[src/rtl/vec_alu_sequencer_if.sv]
// Sequencer bus: decoder instruction fields, RF read/write ports, ALU operand/result path, status.
// master = sequencer side (drives RF addresses, ALU operands, writeback, status);
// slave  = decoder/RF/ALU side (drives instruction fields, read data, ALU result).
interface vec_alu_sequencer_if #(
    parameter int DATA_W = 8,
    parameter int REG_W  = 2,
    parameter int ELEM_W = 3
);
    logic                    start;
    logic [3:0]              opcode;
    logic [ELEM_W:0]         vec_len;
    logic [REG_W-1:0]        src_a;
    logic [REG_W-1:0]        src_b;
    logic [REG_W-1:0]        dst;
    logic [DATA_W-1:0]       scalar;
    logic [REG_W+ELEM_W-1:0] rd_addr_a;
    logic [REG_W+ELEM_W-1:0] rd_addr_b;
    logic [DATA_W-1:0]       rd_data_a;
    logic [DATA_W-1:0]       rd_data_b;
    logic [3:0]              alu_op;
    logic [DATA_W-1:0]       alu_a;
    logic [DATA_W-1:0]       alu_b;
    logic [DATA_W-1:0]       alu_result;
    logic                    wr_en;
    logic [REG_W+ELEM_W-1:0] wr_addr;
    logic [DATA_W-1:0]       wr_data;
    logic                    busy;
    logic                    done;
    logic                    illegal_op;

    modport master (
        input  start, opcode, vec_len, src_a, src_b, dst, scalar,
               rd_data_a, rd_data_b, alu_result,
        output rd_addr_a, rd_addr_b, alu_op, alu_a, alu_b,
               wr_en, wr_addr, wr_data, busy, done, illegal_op
    );

    modport slave (
        output start, opcode, vec_len, src_a, src_b, dst, scalar,
               rd_data_a, rd_data_b, alu_result,
        input  rd_addr_a, rd_addr_b, alu_op, alu_a, alu_b,
               wr_en, wr_addr, wr_data, busy, done, illegal_op
    );
endinterface

[src/rtl/vec_alu_sequencer.sv]
// Sequences one vector instruction through the element ALU, one element per cycle.
// Latency: element k read in cycle 1+k, written in 2+k; done in cycle len+2 (cycle 2 if empty/illegal).
// Backpressure: none; start is accepted only in IDLE or FIN and ignored while busy.
// Ports: clk, reset_n (async active-low), bus (master side of vec_alu_sequencer_if).
module vec_alu_sequencer #(
    parameter int DATA_W = 8,
    parameter int REG_W  = 2,
    parameter int ELEM_W = 3
) (
    input  logic clk,
    input  logic reset_n,
    vec_alu_sequencer_if.master bus
);
    localparam int              VLEN   = 1 << ELEM_W;
    localparam logic [ELEM_W:0] VLEN_L = (ELEM_W+1)'(VLEN);

    typedef enum logic [1:0] {IDLE, RUN, DRAIN, FIN} state_t;

    state_t              state;
    logic [3:0]          op_q;
    logic [REG_W-1:0]    src_a_q;
    logic [REG_W-1:0]    src_b_q;
    logic [REG_W-1:0]    dst_q;
    logic [DATA_W-1:0]   scalar_q;
    logic [ELEM_W:0]     len_q;
    logic [ELEM_W-1:0]   idx;
    logic [ELEM_W-1:0]   pipe_idx;
    logic                pipe_valid;
    logic                busy_q;
    logic                done_q;
    logic                illegal_q;

    function automatic logic op_legal(input logic [3:0] op);
        case (op)
            4'b0001, 4'b0010, 4'b0101, 4'b0110, 4'b0111,
            4'b1000, 4'b1001, 4'b1010, 4'b1011, 4'b1111: op_legal = 1'b1;
            default:                                     op_legal = 1'b0;
        endcase
    endfunction

    function automatic logic op_is_vv(input logic [3:0] op);
        op_is_vv = (op == 4'b0001) || (op == 4'b0010);
    endfunction

    logic [ELEM_W:0] len_in;
    logic            accept;
    logic            last_elem;

    assign len_in    = (bus.vec_len > VLEN_L) ? VLEN_L : bus.vec_len;
    assign accept    = bus.start && ((state == IDLE) || (state == FIN));
    // Compare in ELEM_W+1 bits so len==VLEN terminates at idx==VLEN-1 instead of wrapping.
    assign last_elem = ({1'b0, idx} == (len_q - (ELEM_W+1)'(1)));

    always_ff @(posedge clk or negedge reset_n) begin
        if (!reset_n) begin
            state      <= IDLE;
            op_q       <= '0;
            src_a_q    <= '0;
            src_b_q    <= '0;
            dst_q      <= '0;
            scalar_q   <= '0;
            len_q      <= '0;
            idx        <= '0;
            pipe_idx   <= '0;
            pipe_valid <= 1'b0;
            busy_q     <= 1'b0;
            done_q     <= 1'b0;
            illegal_q  <= 1'b0;
        end else begin
            // One-stage pipe: the element read this cycle is written back next cycle.
            pipe_valid <= (state == RUN);
            pipe_idx   <= idx;
            done_q     <= 1'b0;
            illegal_q  <= 1'b0;
            case (state)
                IDLE, FIN: begin
                    if (accept) begin
                        op_q     <= bus.opcode;
                        src_a_q  <= bus.src_a;
                        src_b_q  <= bus.src_b;
                        dst_q    <= bus.dst;
                        scalar_q <= bus.scalar;
                        len_q    <= len_in;
                        idx      <= '0;
                        busy_q   <= 1'b1;
                        // Empty or illegal instructions spend one busy cycle in DRAIN
                        // (no writes) so done still lands two cycles after start.
                        if ((len_in == '0) || !op_legal(bus.opcode))
                            state <= DRAIN;
                        else
                            state <= RUN;
                    end else begin
                        busy_q <= 1'b0;
                        state  <= IDLE;
                    end
                end
                RUN: begin
                    if (last_elem)
                        state <= DRAIN;
                    else
                        idx <= idx + ELEM_W'(1);
                end
                DRAIN: begin
                    state     <= FIN;
                    busy_q    <= 1'b0;
                    done_q    <= 1'b1;
                    illegal_q <= !op_legal(op_q);
                end
                default: state <= IDLE;
            endcase
        end
    end

    assign bus.rd_addr_a  = {src_a_q, idx};
    assign bus.rd_addr_b  = {src_b_q, idx};
    assign bus.alu_op     = op_q;
    assign bus.alu_a      = bus.rd_data_a;
    assign bus.alu_b      = op_is_vv(op_q) ? bus.rd_data_b : scalar_q;
    assign bus.wr_en      = pipe_valid;
    assign bus.wr_addr    = {dst_q, pipe_idx};
    assign bus.wr_data    = bus.alu_result;
    assign bus.busy       = busy_q;
    assign bus.done       = done_q;
    assign bus.illegal_op = illegal_q;
endmodule

[src/flat_wrapper.sv]
// flat-port wrapper written by rule: the top's interface ports become plain ports
module vec_alu_sequencer_flat 
#(
    parameter int DATA_W = 8,
    parameter int REG_W  = 2,
    parameter int ELEM_W = 3
)
  (clk, reset_n, bus_start, bus_opcode, bus_vec_len, bus_src_a, bus_src_b, bus_dst, bus_scalar, bus_rd_data_a, bus_rd_data_b, bus_alu_result, bus_rd_addr_a, bus_rd_addr_b, bus_alu_op, bus_alu_a, bus_alu_b, bus_wr_en, bus_wr_addr, bus_wr_data, bus_busy, bus_done, bus_illegal_op);
  vec_alu_sequencer_if #(.DATA_W(DATA_W), .REG_W(REG_W), .ELEM_W(ELEM_W)) bus_i ();
  input  logic clk;
  input  logic reset_n;
  input wire logic [$bits(bus_i.start)-1:0] bus_start;
  input wire logic [$bits(bus_i.opcode)-1:0] bus_opcode;
  input wire logic [$bits(bus_i.vec_len)-1:0] bus_vec_len;
  input wire logic [$bits(bus_i.src_a)-1:0] bus_src_a;
  input wire logic [$bits(bus_i.src_b)-1:0] bus_src_b;
  input wire logic [$bits(bus_i.dst)-1:0] bus_dst;
  input wire logic [$bits(bus_i.scalar)-1:0] bus_scalar;
  input wire logic [$bits(bus_i.rd_data_a)-1:0] bus_rd_data_a;
  input wire logic [$bits(bus_i.rd_data_b)-1:0] bus_rd_data_b;
  input wire logic [$bits(bus_i.alu_result)-1:0] bus_alu_result;
  output wire logic [$bits(bus_i.rd_addr_a)-1:0] bus_rd_addr_a;
  output wire logic [$bits(bus_i.rd_addr_b)-1:0] bus_rd_addr_b;
  output wire logic [$bits(bus_i.alu_op)-1:0] bus_alu_op;
  output wire logic [$bits(bus_i.alu_a)-1:0] bus_alu_a;
  output wire logic [$bits(bus_i.alu_b)-1:0] bus_alu_b;
  output wire logic [$bits(bus_i.wr_en)-1:0] bus_wr_en;
  output wire logic [$bits(bus_i.wr_addr)-1:0] bus_wr_addr;
  output wire logic [$bits(bus_i.wr_data)-1:0] bus_wr_data;
  output wire logic [$bits(bus_i.busy)-1:0] bus_busy;
  output wire logic [$bits(bus_i.done)-1:0] bus_done;
  output wire logic [$bits(bus_i.illegal_op)-1:0] bus_illegal_op;
  assign bus_i.start = bus_start;
  assign bus_i.opcode = bus_opcode;
  assign bus_i.vec_len = bus_vec_len;
  assign bus_i.src_a = bus_src_a;
  assign bus_i.src_b = bus_src_b;
  assign bus_i.dst = bus_dst;
  assign bus_i.scalar = bus_scalar;
  assign bus_i.rd_data_a = bus_rd_data_a;
  assign bus_i.rd_data_b = bus_rd_data_b;
  assign bus_i.alu_result = bus_alu_result;
  assign bus_rd_addr_a = bus_i.rd_addr_a;
  assign bus_rd_addr_b = bus_i.rd_addr_b;
  assign bus_alu_op = bus_i.alu_op;
  assign bus_alu_a = bus_i.alu_a;
  assign bus_alu_b = bus_i.alu_b;
  assign bus_wr_en = bus_i.wr_en;
  assign bus_wr_addr = bus_i.wr_addr;
  assign bus_wr_data = bus_i.wr_data;
  assign bus_busy = bus_i.busy;
  assign bus_done = bus_i.done;
  assign bus_illegal_op = bus_i.illegal_op;
  vec_alu_sequencer #(.DATA_W(DATA_W), .REG_W(REG_W), .ELEM_W(ELEM_W)) u_core (.clk(clk), .reset_n(reset_n), .bus(bus_i));
endmodule
[config.mk]
export PLATFORM = asap7
export DESIGN_NAME = vec_alu_sequencer_flat
export DESIGN_NICKNAME = d
export VERILOG_FILES = /design/src/rtl/vec_alu_sequencer_if.sv /design/src/rtl/vec_alu_sequencer.sv /design/src/flat_wrapper.sv
export SDC_FILE = /design/constraint.sdc
export NUM_CORES = 1
export LEC_CHECK = 0
export ABC_AREA = 1
export BUFFER_PORTS_ARGS = -buffer_cell BUFx2_ASAP7_75t_R
export CORE_MARGIN = 1
export CORE_UTILIZATION = 30
export CORNER = WC
export DETAILED_ROUTE_END_ITERATION = 12
export GPL_ROUTABILITY_DRIVEN = 0
export SETUP_SLACK_MARGIN = 50.0
export SYNTH_ARGS = -nofsm -noshare
export SYNTH_HDL_FRONTEND = slang
export SYNTH_SLANG_ARGS = --single-unit
[constraint.sdc]
# times in ps, capacitances in fF
create_clock -name clk -period 490 [get_ports clk]
set_input_delay 98 -clock clk [delete_from_list [all_inputs] [get_ports clk]]
set_output_delay 98 -clock clk [all_outputs]
set_load 3 [all_outputs]
==> results.json, run 1 <==
{
  "fin_setup_tns_ps": -103,
  "ys_types": 26,
  "drt_wl_total_microns": 537,
  "hold_buffers": 0,
  "die_height_microns": 11.8,
  "worst-endpoint-arrival_ps": 407,
  "worst_slack_ps": -14.8,
  "dr.pass1.iters": 2,
  "io_pins": 96,
  "p_total_uw": 429,
  "max_cap_violations": 0,
  "placedCellCount": 355,
  "htree_num_levels": 2,
  "cp_top_family": "simple AND/OR/NAND/NOR gates",
  "post-route-min-period_ps": 505,
  "status": "finished with violations",
  "clk_pin_slew_ps": 49,
  "grt_setup_unrepaired": "true",
  "clock-sinks": 34,
  "crit_top_cell": "NAND2x2",
  "clk_path_buf_depth": 2,
  "netlist_area_sq_um": 28.8,
  "max_stage_delay_ps": 112,
  "die_x_microns": 11.8,
  "synth_cells": 215,
  "end_kind": "primary output",
  "worst-path-max-fanout": 8,
  "slew_viol_final": 0,
  "final_common_cell": "BUFx2",
  "cp_slowest_cell": "DFFASRHQNx1",
  "synth.avg_cell_area_sq_um": 0.134,
  "io_buffers": 63,
  "fmax_ghz": 1.98,
  "drive_above_1_share_pct": 38.5,
  "finalSetupViolCount": 8,
  "viasPerCell": 5.39,
  "diodes": 0,
  "core-area_sq_um": 91.9,
  "fp.dieArea_sq_um": 139,
  "final_cell_mix": "BUFx2 (64), DFFASRHQNx1 (34), TIEHIx1 (34), INVx1 (27), NAND2x1 (21)",
  "ys_ff_latch": 34,
  "yosys_warnings": 1,
  "overflow": 0,
  "dp_hpwl_microns": 403,
  "cts_made_buffers": 5,
  "finalCritPeriodShare_pct": 103,
  "drtAntennaViolNets": 0,
  "hold_ws_ps": 45.9,
  "slew_headroom_pct": 28.9,
  "areaGrowthSynthToFinish_pct": 27.3,
  "drt_iter0_drc": 37,
  "rows": 35,
  "fin_area_sq_um": 36.6,
  "finalNetCount": 344,
  "vias": 1974,
  "initial_core_util_pct": 31.3,
  "root_buffer": "BUFx2",
  "violations": "setup timing",
  "finalNonFillerCells": 366,
  "critPathLaunchType": "register",
  "grt_first_pass_wirelength_microns": 895,
  "cp_num_buf_inv": 2,
  "hold_viol_final": 0,
  "critPathRequiredTime_ps": 392,
  "ir_worst_vdd_mv": 3.51,
  "power.leakage_nw": 339,
  "path_cells": "INVx2 > NAND2x2 > AND3x4 > NAND2x2 > NAND2x1 > OA21x2 > BUFx6f",
  "cts_tree": "done",
  "grt_max_degree": 35,
  "yosysSeqAreaShare_pct": 44.8,
  "grt_use_total_pct": 4.90,
  "hold_path.class": "primary input to register",
  "grt_pass1_vias": 1990,
  "reg2reg_slack_ps": 74,
  "worstMarginPinSlew_ps": 227,
  "detail_route.wl_per_cell_microns": 1.47,
  "crit_type": "register to primary output",
  "fin_skew_ps": 7.63,
  "power_density_nw_per_um2": 11700,
  "drcViolationCount": 0,
  "place_area_sq_um": 34.8,
  "insertion_delay_ps": 76
}
-- routing by layer --
metal | GRT usage [%] | vias up | routed length [microns]
M1 | - | 776 | -
M3 | 8.99 | 106 | 237
M7 | 0 | - | 0
M2 | 10.6 | 1038 | 203
M4 | 3.17 | 48 | 73
M5 | 1.44 | 6 | 21
M6 | 0.138 | 0 | 0
-- final timing paths --
kind | startpoint | endpoint | depth (start not counted)
worst max-delay path | u_core.bus.alu_op[1] | bus_alu_b[7] | 7
worst min-delay path | bus_scalar[1] | u_core.scalar_q[1] | 2
worst max register to register | u_core.state[1] | u_core.scalar_q[4] | 6
worst min register to register | u_core.bus.busy | u_core.bus.busy | 2
max in group asynchronous | reset_n | u_core.idx[1] | 1
min in group asynchronous | reset_n | u_core.src_a_q[0] | 1
-- stage by stage --
stage	util [%]	setup WS, ps
6_report	39.9	-14.8
4_1_cts	39.8	-19.5
5_1_grt	39.9	-32.3
3_3_place_gp	37.8	56.8
3_5_place_dp	37.8	49.6
2_1_floorplan	-	62.6
-- where the power goes --
group          internal (mW)  switching (mW)
Clock                 0.0217          0.0206
Combinational          0.123           0.135
Sequential             0.102          0.0262
Total                  0.247           0.181
-- area by class of cell --
type	instances	area, sq um
Inverter	34	1.65
Clock buffer	8	0.816
Fill cell	510	55.2
Tap cell	70	2.04
Multi-Input combinational cell	119	12.3
Sequential cell	34	12.9
Tie cell	34	1.49
Timing Repair Buffer	67	5.48
-- registers in the layout, indices dropped and copies added (netlist names) --
| signal | flops |
|---|---|
| u_core.pipe_idx | 3 |
| u_core.dst_q | 2 |
| u_core.src_a_q | 2 |
| u_core.len_q | 4 |
| u_core.bus.done | 1 |
| u_core.bus.illegal_op | 1 |
| u_core.src_b_q | 2 |
| u_core.idx | 3 |
| u_core.bus.busy | 1 |
| u_core.bus.alu_op | 4 |
| u_core.bus.wr_en | 1 |
| u_core.scalar_q | 8 |
| u_core.state | 2 |
-- cells by family (layout without fill, tap and decap cells) --
group / Yosys count / in the layout / synth area share, %
compound gates: 48 / 48 / 17.3
xor+xnor: 2 / 2 / 1.22
buf+inv: 62 / 109 / 13.5
flops: 34 / 34 / 44.8
other cells: 1 / 34 / 0.152
simple gates: 68 / 69 / 23.0
-- cells in the mapped netlist, drive strengths merged --
master,instances,share of area [%]
XNOR2,1,0.61
AOI21,5,2.0
NAND3,3,1.7
NAND2,27,9.2
DFFASRHQN,34,45
XOR2,1,0.61
INV,34,5.7
NOR2,21,6.8
OA211,1,0.41
OAI21,7,2.8
BUF,28,7.8
AND2,3,1.1
AND3,12,3.6
OR3,2,0.61
TIEHI,1,0.15
AO21,20,6.4
AO22,3,1.4
OA21,12,4.3
-- timing repair --
| item | 4_1_cts | 5_1_grt |
|---|---|---|
| pin swaps | 10 | 8 |
| gates resized for setup | 19 | 2 |
| setup endpoints to repair | 8 | 9 |
| setup buffers | 2 | 0 |
| gates cloned | 1 | 0 |
(Power assumes the default switching activity.)
==> run 2, diff against run 1 <==
ABC_AREA = default   (was 1)
==> results.json, run 2 <==
{
  "ys_types": 34,
  "cts_tree": "done",
  "worstMarginPinSlew_ps": 225,
  "viasPerCell": 5.58,
  "slew_headroom_pct": 29.6,
  "worst-path-max-fanout": 8,
  "core-area_sq_um": 91.3,
  "reg2reg_slack_ps": 89,
  "ys_async_sr_fraction_pct": 100,
  "crit_type": "register to primary output",
  "insertion_delay_ps": 75,
  "finalNonFillerCells": 362,
  "power.leakage_nw": 329,
  "detail_route.wl_per_cell_microns": 1.53,
  "areaGrowthSynthToFinish_pct": 26.4,
  "min-delay-start": "bus_scalar[7]",
  "fmax_ghz": 2.02,
  "yosysTopAreaCell": "DFFASRHQNx1",
  "synth_flop_cell": "DFFASRHQNx1",
  "io_pins": 96,
  "drt_iter0_drc": 34,
  "place_area_sq_um": 34.2,
  "drcViolationCount": 0,
  "switching_share_pct": 40.8,
  "htree_num_levels": 2,
  "synthTopCellsByCount": "AO21x1 (36), DFFASRHQNx1 (34), INVx1 (29)",
  "worst-endpoint-arrival_ps": 398,
  "drtAntennaViolNets": 0,
  "wl_m2_microns": 215,
  "holdPathEnd": "u_core.scalar_q[7]",
  "violations": "setup timing",
  "slew_viol_final": 0,
  "end_kind": "primary output",
  "clock-sinks": 34,
  "hold_viol_final": 0,
  "netlist_area_sq_um": 28.3,
  "max_cap_violations": 0,
  "grt_pass1_vias": 1953,
  "worst_slack_ps": -5.94,
  "grt_max_degree": 35,
  "critPathRequiredTime_ps": 392,
  "placedCellCount": 351,
  "critPathLaunchType": "register",
  "initial_core_util_pct": 31.0,
  "power.clock.fraction_pct": 10.0,
  "yosysSeqAreaShare_pct": 45.5,
  "m3_wirelength_microns": 235,
  "finalCritPeriodShare_pct": 101,
  "die_x_microns": 11.7,
  "status": "finished with violations",
  "dp_hpwl_microns": 413,
  "ys_ff_latch": 34,
  "r2r-start": "u_core.idx[1]",
  "die_height_microns": 11.7,
  "cts_made_buffers": 5,
  "largest_reg_flops": 8,
  "overflow": 0,
  "p_total_uw": 445,
  "synth_top_area_share_pct": 45.5,
  "clk_pin_slew_ps": 48,
  "rr_endpoint": "u_core.idx[1]",
  "reg2reg_depth": 5,
  "grt_use_total_pct": 5.01,
  "clk_path_buf_depth": 2,
  "drt_wl_total_microns": 554,
  "post-route-min-period_ps": 496,
  "finalNetCount": 340,
  "grt_setup_unrepaired": "true",
  "seqPwrFrac_pct": 29.4,
  "ir_worst_vdd_mv": 2.80,
  "root_buffer": "BUFx2",
  "combPwrFrac_pct": 60.6,
  "fin_skew_ps": 7.63,
  "vias": 2019,
  "power_switching_uw": 181,
  "regMostFlops": "u_core.scalar_q",
  "fp.dieArea_sq_um": 137,
  "grt_first_pass_wirelength_microns": 892,
  "place_ws_ps": 38.4,
  "hold_ws_ps": 44.2,
  "yosys_warnings": 1,
  "final_cell_mix": "BUFx2 (64), AO21x1 (36), DFFASRHQNx1 (34), TIEHIx1 (34), INVx1 (29)",
  "yosysMostFrequentCell": "AO21x1",
  "synth.avg_cell_area_sq_um": 0.133,
  "diodes": 0,
  "hold_path.class": "primary input to register",
  "fin_area_sq_um": 35.8,
  "p_int_uw": 263,
  "rows": 35,
  "fin_setup_tns_ps": -42.8,
  "finalSetupViolCount": 8,
  "dr.pass1.iters": 2,
  "synthTopCellsByArea": "DFFASRHQNx1 (46%), AO21x1 (11%), NOR2x1 (6.5%)",
  "power_density_nw_per_um2": 12400,
  "final_common_cell": "BUFx2",
  "drive_above_1_share_pct": 35.6,
  "finish.utilization_pct": 39.2,
  "dr_wl_m4_microns": 68,
  "synth_cells": 212,
  "hold_depth": 2,
  "io_buffers": 63
}
run 2: changes by cell type after synthesis, sizes merged, moves of 3 or more:
| cell | previous run | this run |
|---|---|---|
| NAND2 | 27 | 3 |
| AND3 | 12 | 20 |
| AND2 | 3 | 6 |
| OAI21 | 7 | 0 |
| AND5 | 0 | 3 |
| OR3 | 2 | 5 |
| AOI21 | 5 | 2 |
| OA21 | 12 | 4 |
| INV | 34 | 30 |
| AO21 | 20 | 36 |
| OR4 | 0 | 3 |
run 2: metal layers:
| metal | vias to the layer above | track usage (%) |
|---|---|---|
| M4 | 57 | 3.15 |
| M6 | 0 | 0.139 |
| M1 | 799 | - |
| M2 | 1051 | 10.4 |
| M5 | 6 | 1.92 |
| M3 | 106 | 9.20 |
| M7 | - | 0 |
run 2: how the worst max path moves through the flow:
stage / start / to / slack [ps]
2_1_floorplan: u_core.bus.alu_op[1] / bus_alu_b[5] / 54
3_3_place_gp: u_core.bus.alu_op[1] / bus_alu_b[0] / 45
3_5_place_dp: u_core.bus.alu_op[1] / bus_alu_b[0] / 38
4_1_cts: u_core.bus.alu_op[0] / bus_alu_b[3] / -9
5_1_grt: u_core.bus.alu_op[0] / bus_alu_b[5] / -25
6_report: u_core.bus.alu_op[0] / bus_alu_b[5] / -6
run 2: worst max-delay path, stage by stage (launching register included):
cell	delay (ps)
DFFASRHQNx1	105
XOR2x2	60
AND3x4	45
BUFx12f	30
NOR2x1	15
AO21x1	35
BUFx3	32
run 2: cell families (layout without fill, tap and decap cells):
family	count (synthesis)	count (layout)	share of synthesized area, %
flops	34	34	45.5
compound gates	48	48	16.6
xor+xnor	4	4	2.32
other cells	1	34	0.155
buf+inv	60	107	13.1
simple gates	65	65	22.3
run 2: power groups by stage:
| stage | Sequential, mW | Combinational [mW] | Clock, mW |
|---|---|---|---|
| 3_3_place_gp | 0.133 | 0.252 | 0 |
| 6_report | 0.131 | 0.269 | 0.0445 |
| 4_1_cts | 0.131 | 0.273 | 0.0455 |
| 2_1_floorplan | 0.128 | 0.216 | 0 |
| 3_5_place_dp | 0.133 | 0.255 | 0 |
| 5_1_grt | 0.133 | 0.284 | 0.0474 |
run 2: area by class of cell:
cell class | instances | area, sq um
Fill cell | 473 | 55.6
Sequential cell | 34 | 12.9
Multi-Input combinational cell | 117 | 11.8
Timing Repair Buffer | 69 | 5.35
Tap cell | 70 | 2.04
Tie cell | 34 | 1.49
Inverter | 30 | 1.33
Clock buffer | 8 | 0.889
run 2: timing repair:
action,in CTS,in global routing
hold buffers,0,0
gates cloned,1,0
setup buffers,2,0
resized for setup,15,0
pin swaps,1,0
setup endpoints to repair,8,8
==> run 3, diff against run 2 <==
--- a/config.mk
+++ b/config.mk
@@ -16,2 +16,3 @@
 export SYNTH_HDL_FRONTEND = slang
 export SYNTH_SLANG_ARGS = --single-unit
+export TNS_END_PERCENT = 1
==> constraint.sdc (replaced) <==
# times in ps, capacitances in fF
create_clock -name clk -period 490 [get_ports clk]
set_input_delay 73.5 -clock clk [delete_from_list [all_inputs] [get_ports clk]]
set_output_delay 73.5 -clock clk [all_outputs]
set_load 3 [all_outputs]
==> results.json, run 3 (synthesized netlist as in run 2, its figures left out) <==
{
  "slew_viol_final": 0,
  "io_pins": 96,
  "place_ws_ps": 62.2,
  "placedCellCount": 351,
  "clk_path_buf_depth": 2,
  "hold_viol_final": 0,
  "finalNetCount": 340,
  "clk_pin_slew_ps": 49,
  "switching_share_pct": 40.9,
  "worst-endpoint-arrival_ps": 400,
  "post-route-min-period_ps": 474,
  "status": "finished clean",
  "fin_setup_tns_ps": 0,
  "areaGrowthSynthToFinish_pct": 26.3,
  "worst-path-max-fanout": 8,
  "max_cap_violations": 0,
  "power.clock.fraction_pct": 10.1,
  "finalNonFillerCells": 362,
  "worst_slack_ps": 16.0,
  "drtAntennaViolNets": 0,
  "vias": 2081,
  "m3_usage_pct": 9.31,
  "dp_hpwl_microns": 414,
  "drive_above_1_share_pct": 35.6,
  "seqPwrFrac_pct": 29.4,
  "die_x_microns": 11.7,
  "rows": 35,
  "insertion_delay_ps": 76,
  "drt_iter0_drc": 55,
  "critPathRequiredTime_ps": 417,
  "detail_route.wl_per_cell_microns": 1.54,
  "critPathLaunchType": "register",
  "dr.pass1.iters": 4,
  "fp.dieArea_sq_um": 137,
  "grt_pass1_vias": 2061,
  "final_common_cell": "BUFx2",
  "m2_usage_pct": 10.9,
  "power_density_nw_per_um2": 12400,
  "htree_num_levels": 2,
  "io_buffers": 63,
  "use_m4_pct": 2.85,
  "overflow": 0,
  "p_total_uw": 444,
  "combPwrFrac_pct": 60.6,
  "grt_setup_unrepaired": "true",
  "largest_reg_flops": 8,
  "fmax_ghz": 2.11,
  "drcViolationCount": 0,
  "fin_skew_ps": 8.04,
  "finalSetupViolCount": 0,
  "ir_worst_vdd_mv": 2.83,
  "slew_headroom_pct": 29.0,
  "regMostFlops": "u_core.scalar_q",
  "grt_first_pass_wirelength_microns": 910,
  "worstMarginPinSlew_ps": 227,
  "drt_wl_total_microns": 556,
  "die_height_microns": 11.7,
  "n_fill_cell": 473,
  "initial_core_util_pct": 31.0,
  "diodes": 0,
  "finalCritPeriodShare_pct": 96.7,
  "cts_tree": "done",
  "grt_max_degree": 35,
  "hold_path.class": "primary input to register",
  "grt_use_total_pct": 5.12,
  "crit_type": "register to primary output",
  "busiest_layer": "M2",
  "p_int_uw": 262,
  "core-area_sq_um": 91.3,
  "hold_buffers": 0,
  "root_buffer": "BUFx2",
  "power.leakage_nw": 329,
  "final_cell_mix": "BUFx2 (65), AO21x1 (36), DFFASRHQNx1 (34), TIEHIx1 (34), INVx1 (29)",
  "viasPerCell": 5.75,
  "cts_made_buffers": 5,
  "end_kind": "primary output",
  "finish.utilization_pct": 39.1,
  "power_switching_uw": 182,
  "clock-sinks": 34
}
[run 3: worst paths after layout]
kind	startpoint	endpoint	slack, ps	cells past startpoint
worst max-delay path	u_core.bus.alu_op[0]	bus_alu_b[0]	16	6
worst min-delay path	bus_scalar[3]	u_core.scalar_q[3]	18	2
worst max register to register	u_core.idx[1]	u_core.idx[1]	87	5
worst min register to register	u_core.src_b_q[1]	u_core.src_b_q[1]	102	2
max in group asynchronous	reset_n	u_core.idx[0]	404	1
min in group asynchronous	reset_n	u_core.len_q[3]	35	1
[run 3: cell type report]
class	count	area, sq um	share of cell area, %
tie cells	34	1.49	4.16
multi-input cells	117	11.8	33.0
flip-flops and latches	34	12.9	36.1
inverters	30	1.33	3.71
repair buffers	69	5.34	14.9
clock buffers	8	0.889	2.49
well taps	70	2.04	5.71
[run 3: worst max-delay path: stages (launching register included)]
cell and delay (ps):
DFFASRHQNx1 106, XOR2x2 60, AND3x4 44, BUFx12f 29, NOR2x1 15, AO21x1 35, BUFx3 32
[run 3: routing by layer]
layer / part of all wire, % / routed length (microns)
M5: 6.8 / 38
M4: 11 / 62
M3: 43 / 237
M6: 0 / 0
M2: 39 / 217
M7: 0 / 0
[run 3: through the flow]
stage               instance area [sq um]  hold WS (ps)
global route                         35.8          10.9
floorplan                            29.7          45.3
CTS                                  35.8          15.3
detailed placement                   34.2           102
global placement                     34.2           102
finish                               35.8          18.5
[run 3: repair_timing]
action / CTS / global route
endpoints found under the hold margin: 0 / 0
gates cloned: 1 / 0
setup buffers: 2 / 0
gates resized for setup: 14 / 0
pin swaps: 1 / 0
setup endpoints to repair: 8 / 8
[run 3: power groups by stage]
stage                     combinational (mW)  sequential (mW)  clock [mW]
after detailed placement               0.255            0.133           0
after floorplan                        0.216            0.128           0
after CTS                              0.272            0.131      0.0460
after global placement                 0.252            0.133           0
final                                  0.269            0.130      0.0448
after global routing                   0.284            0.133      0.0480
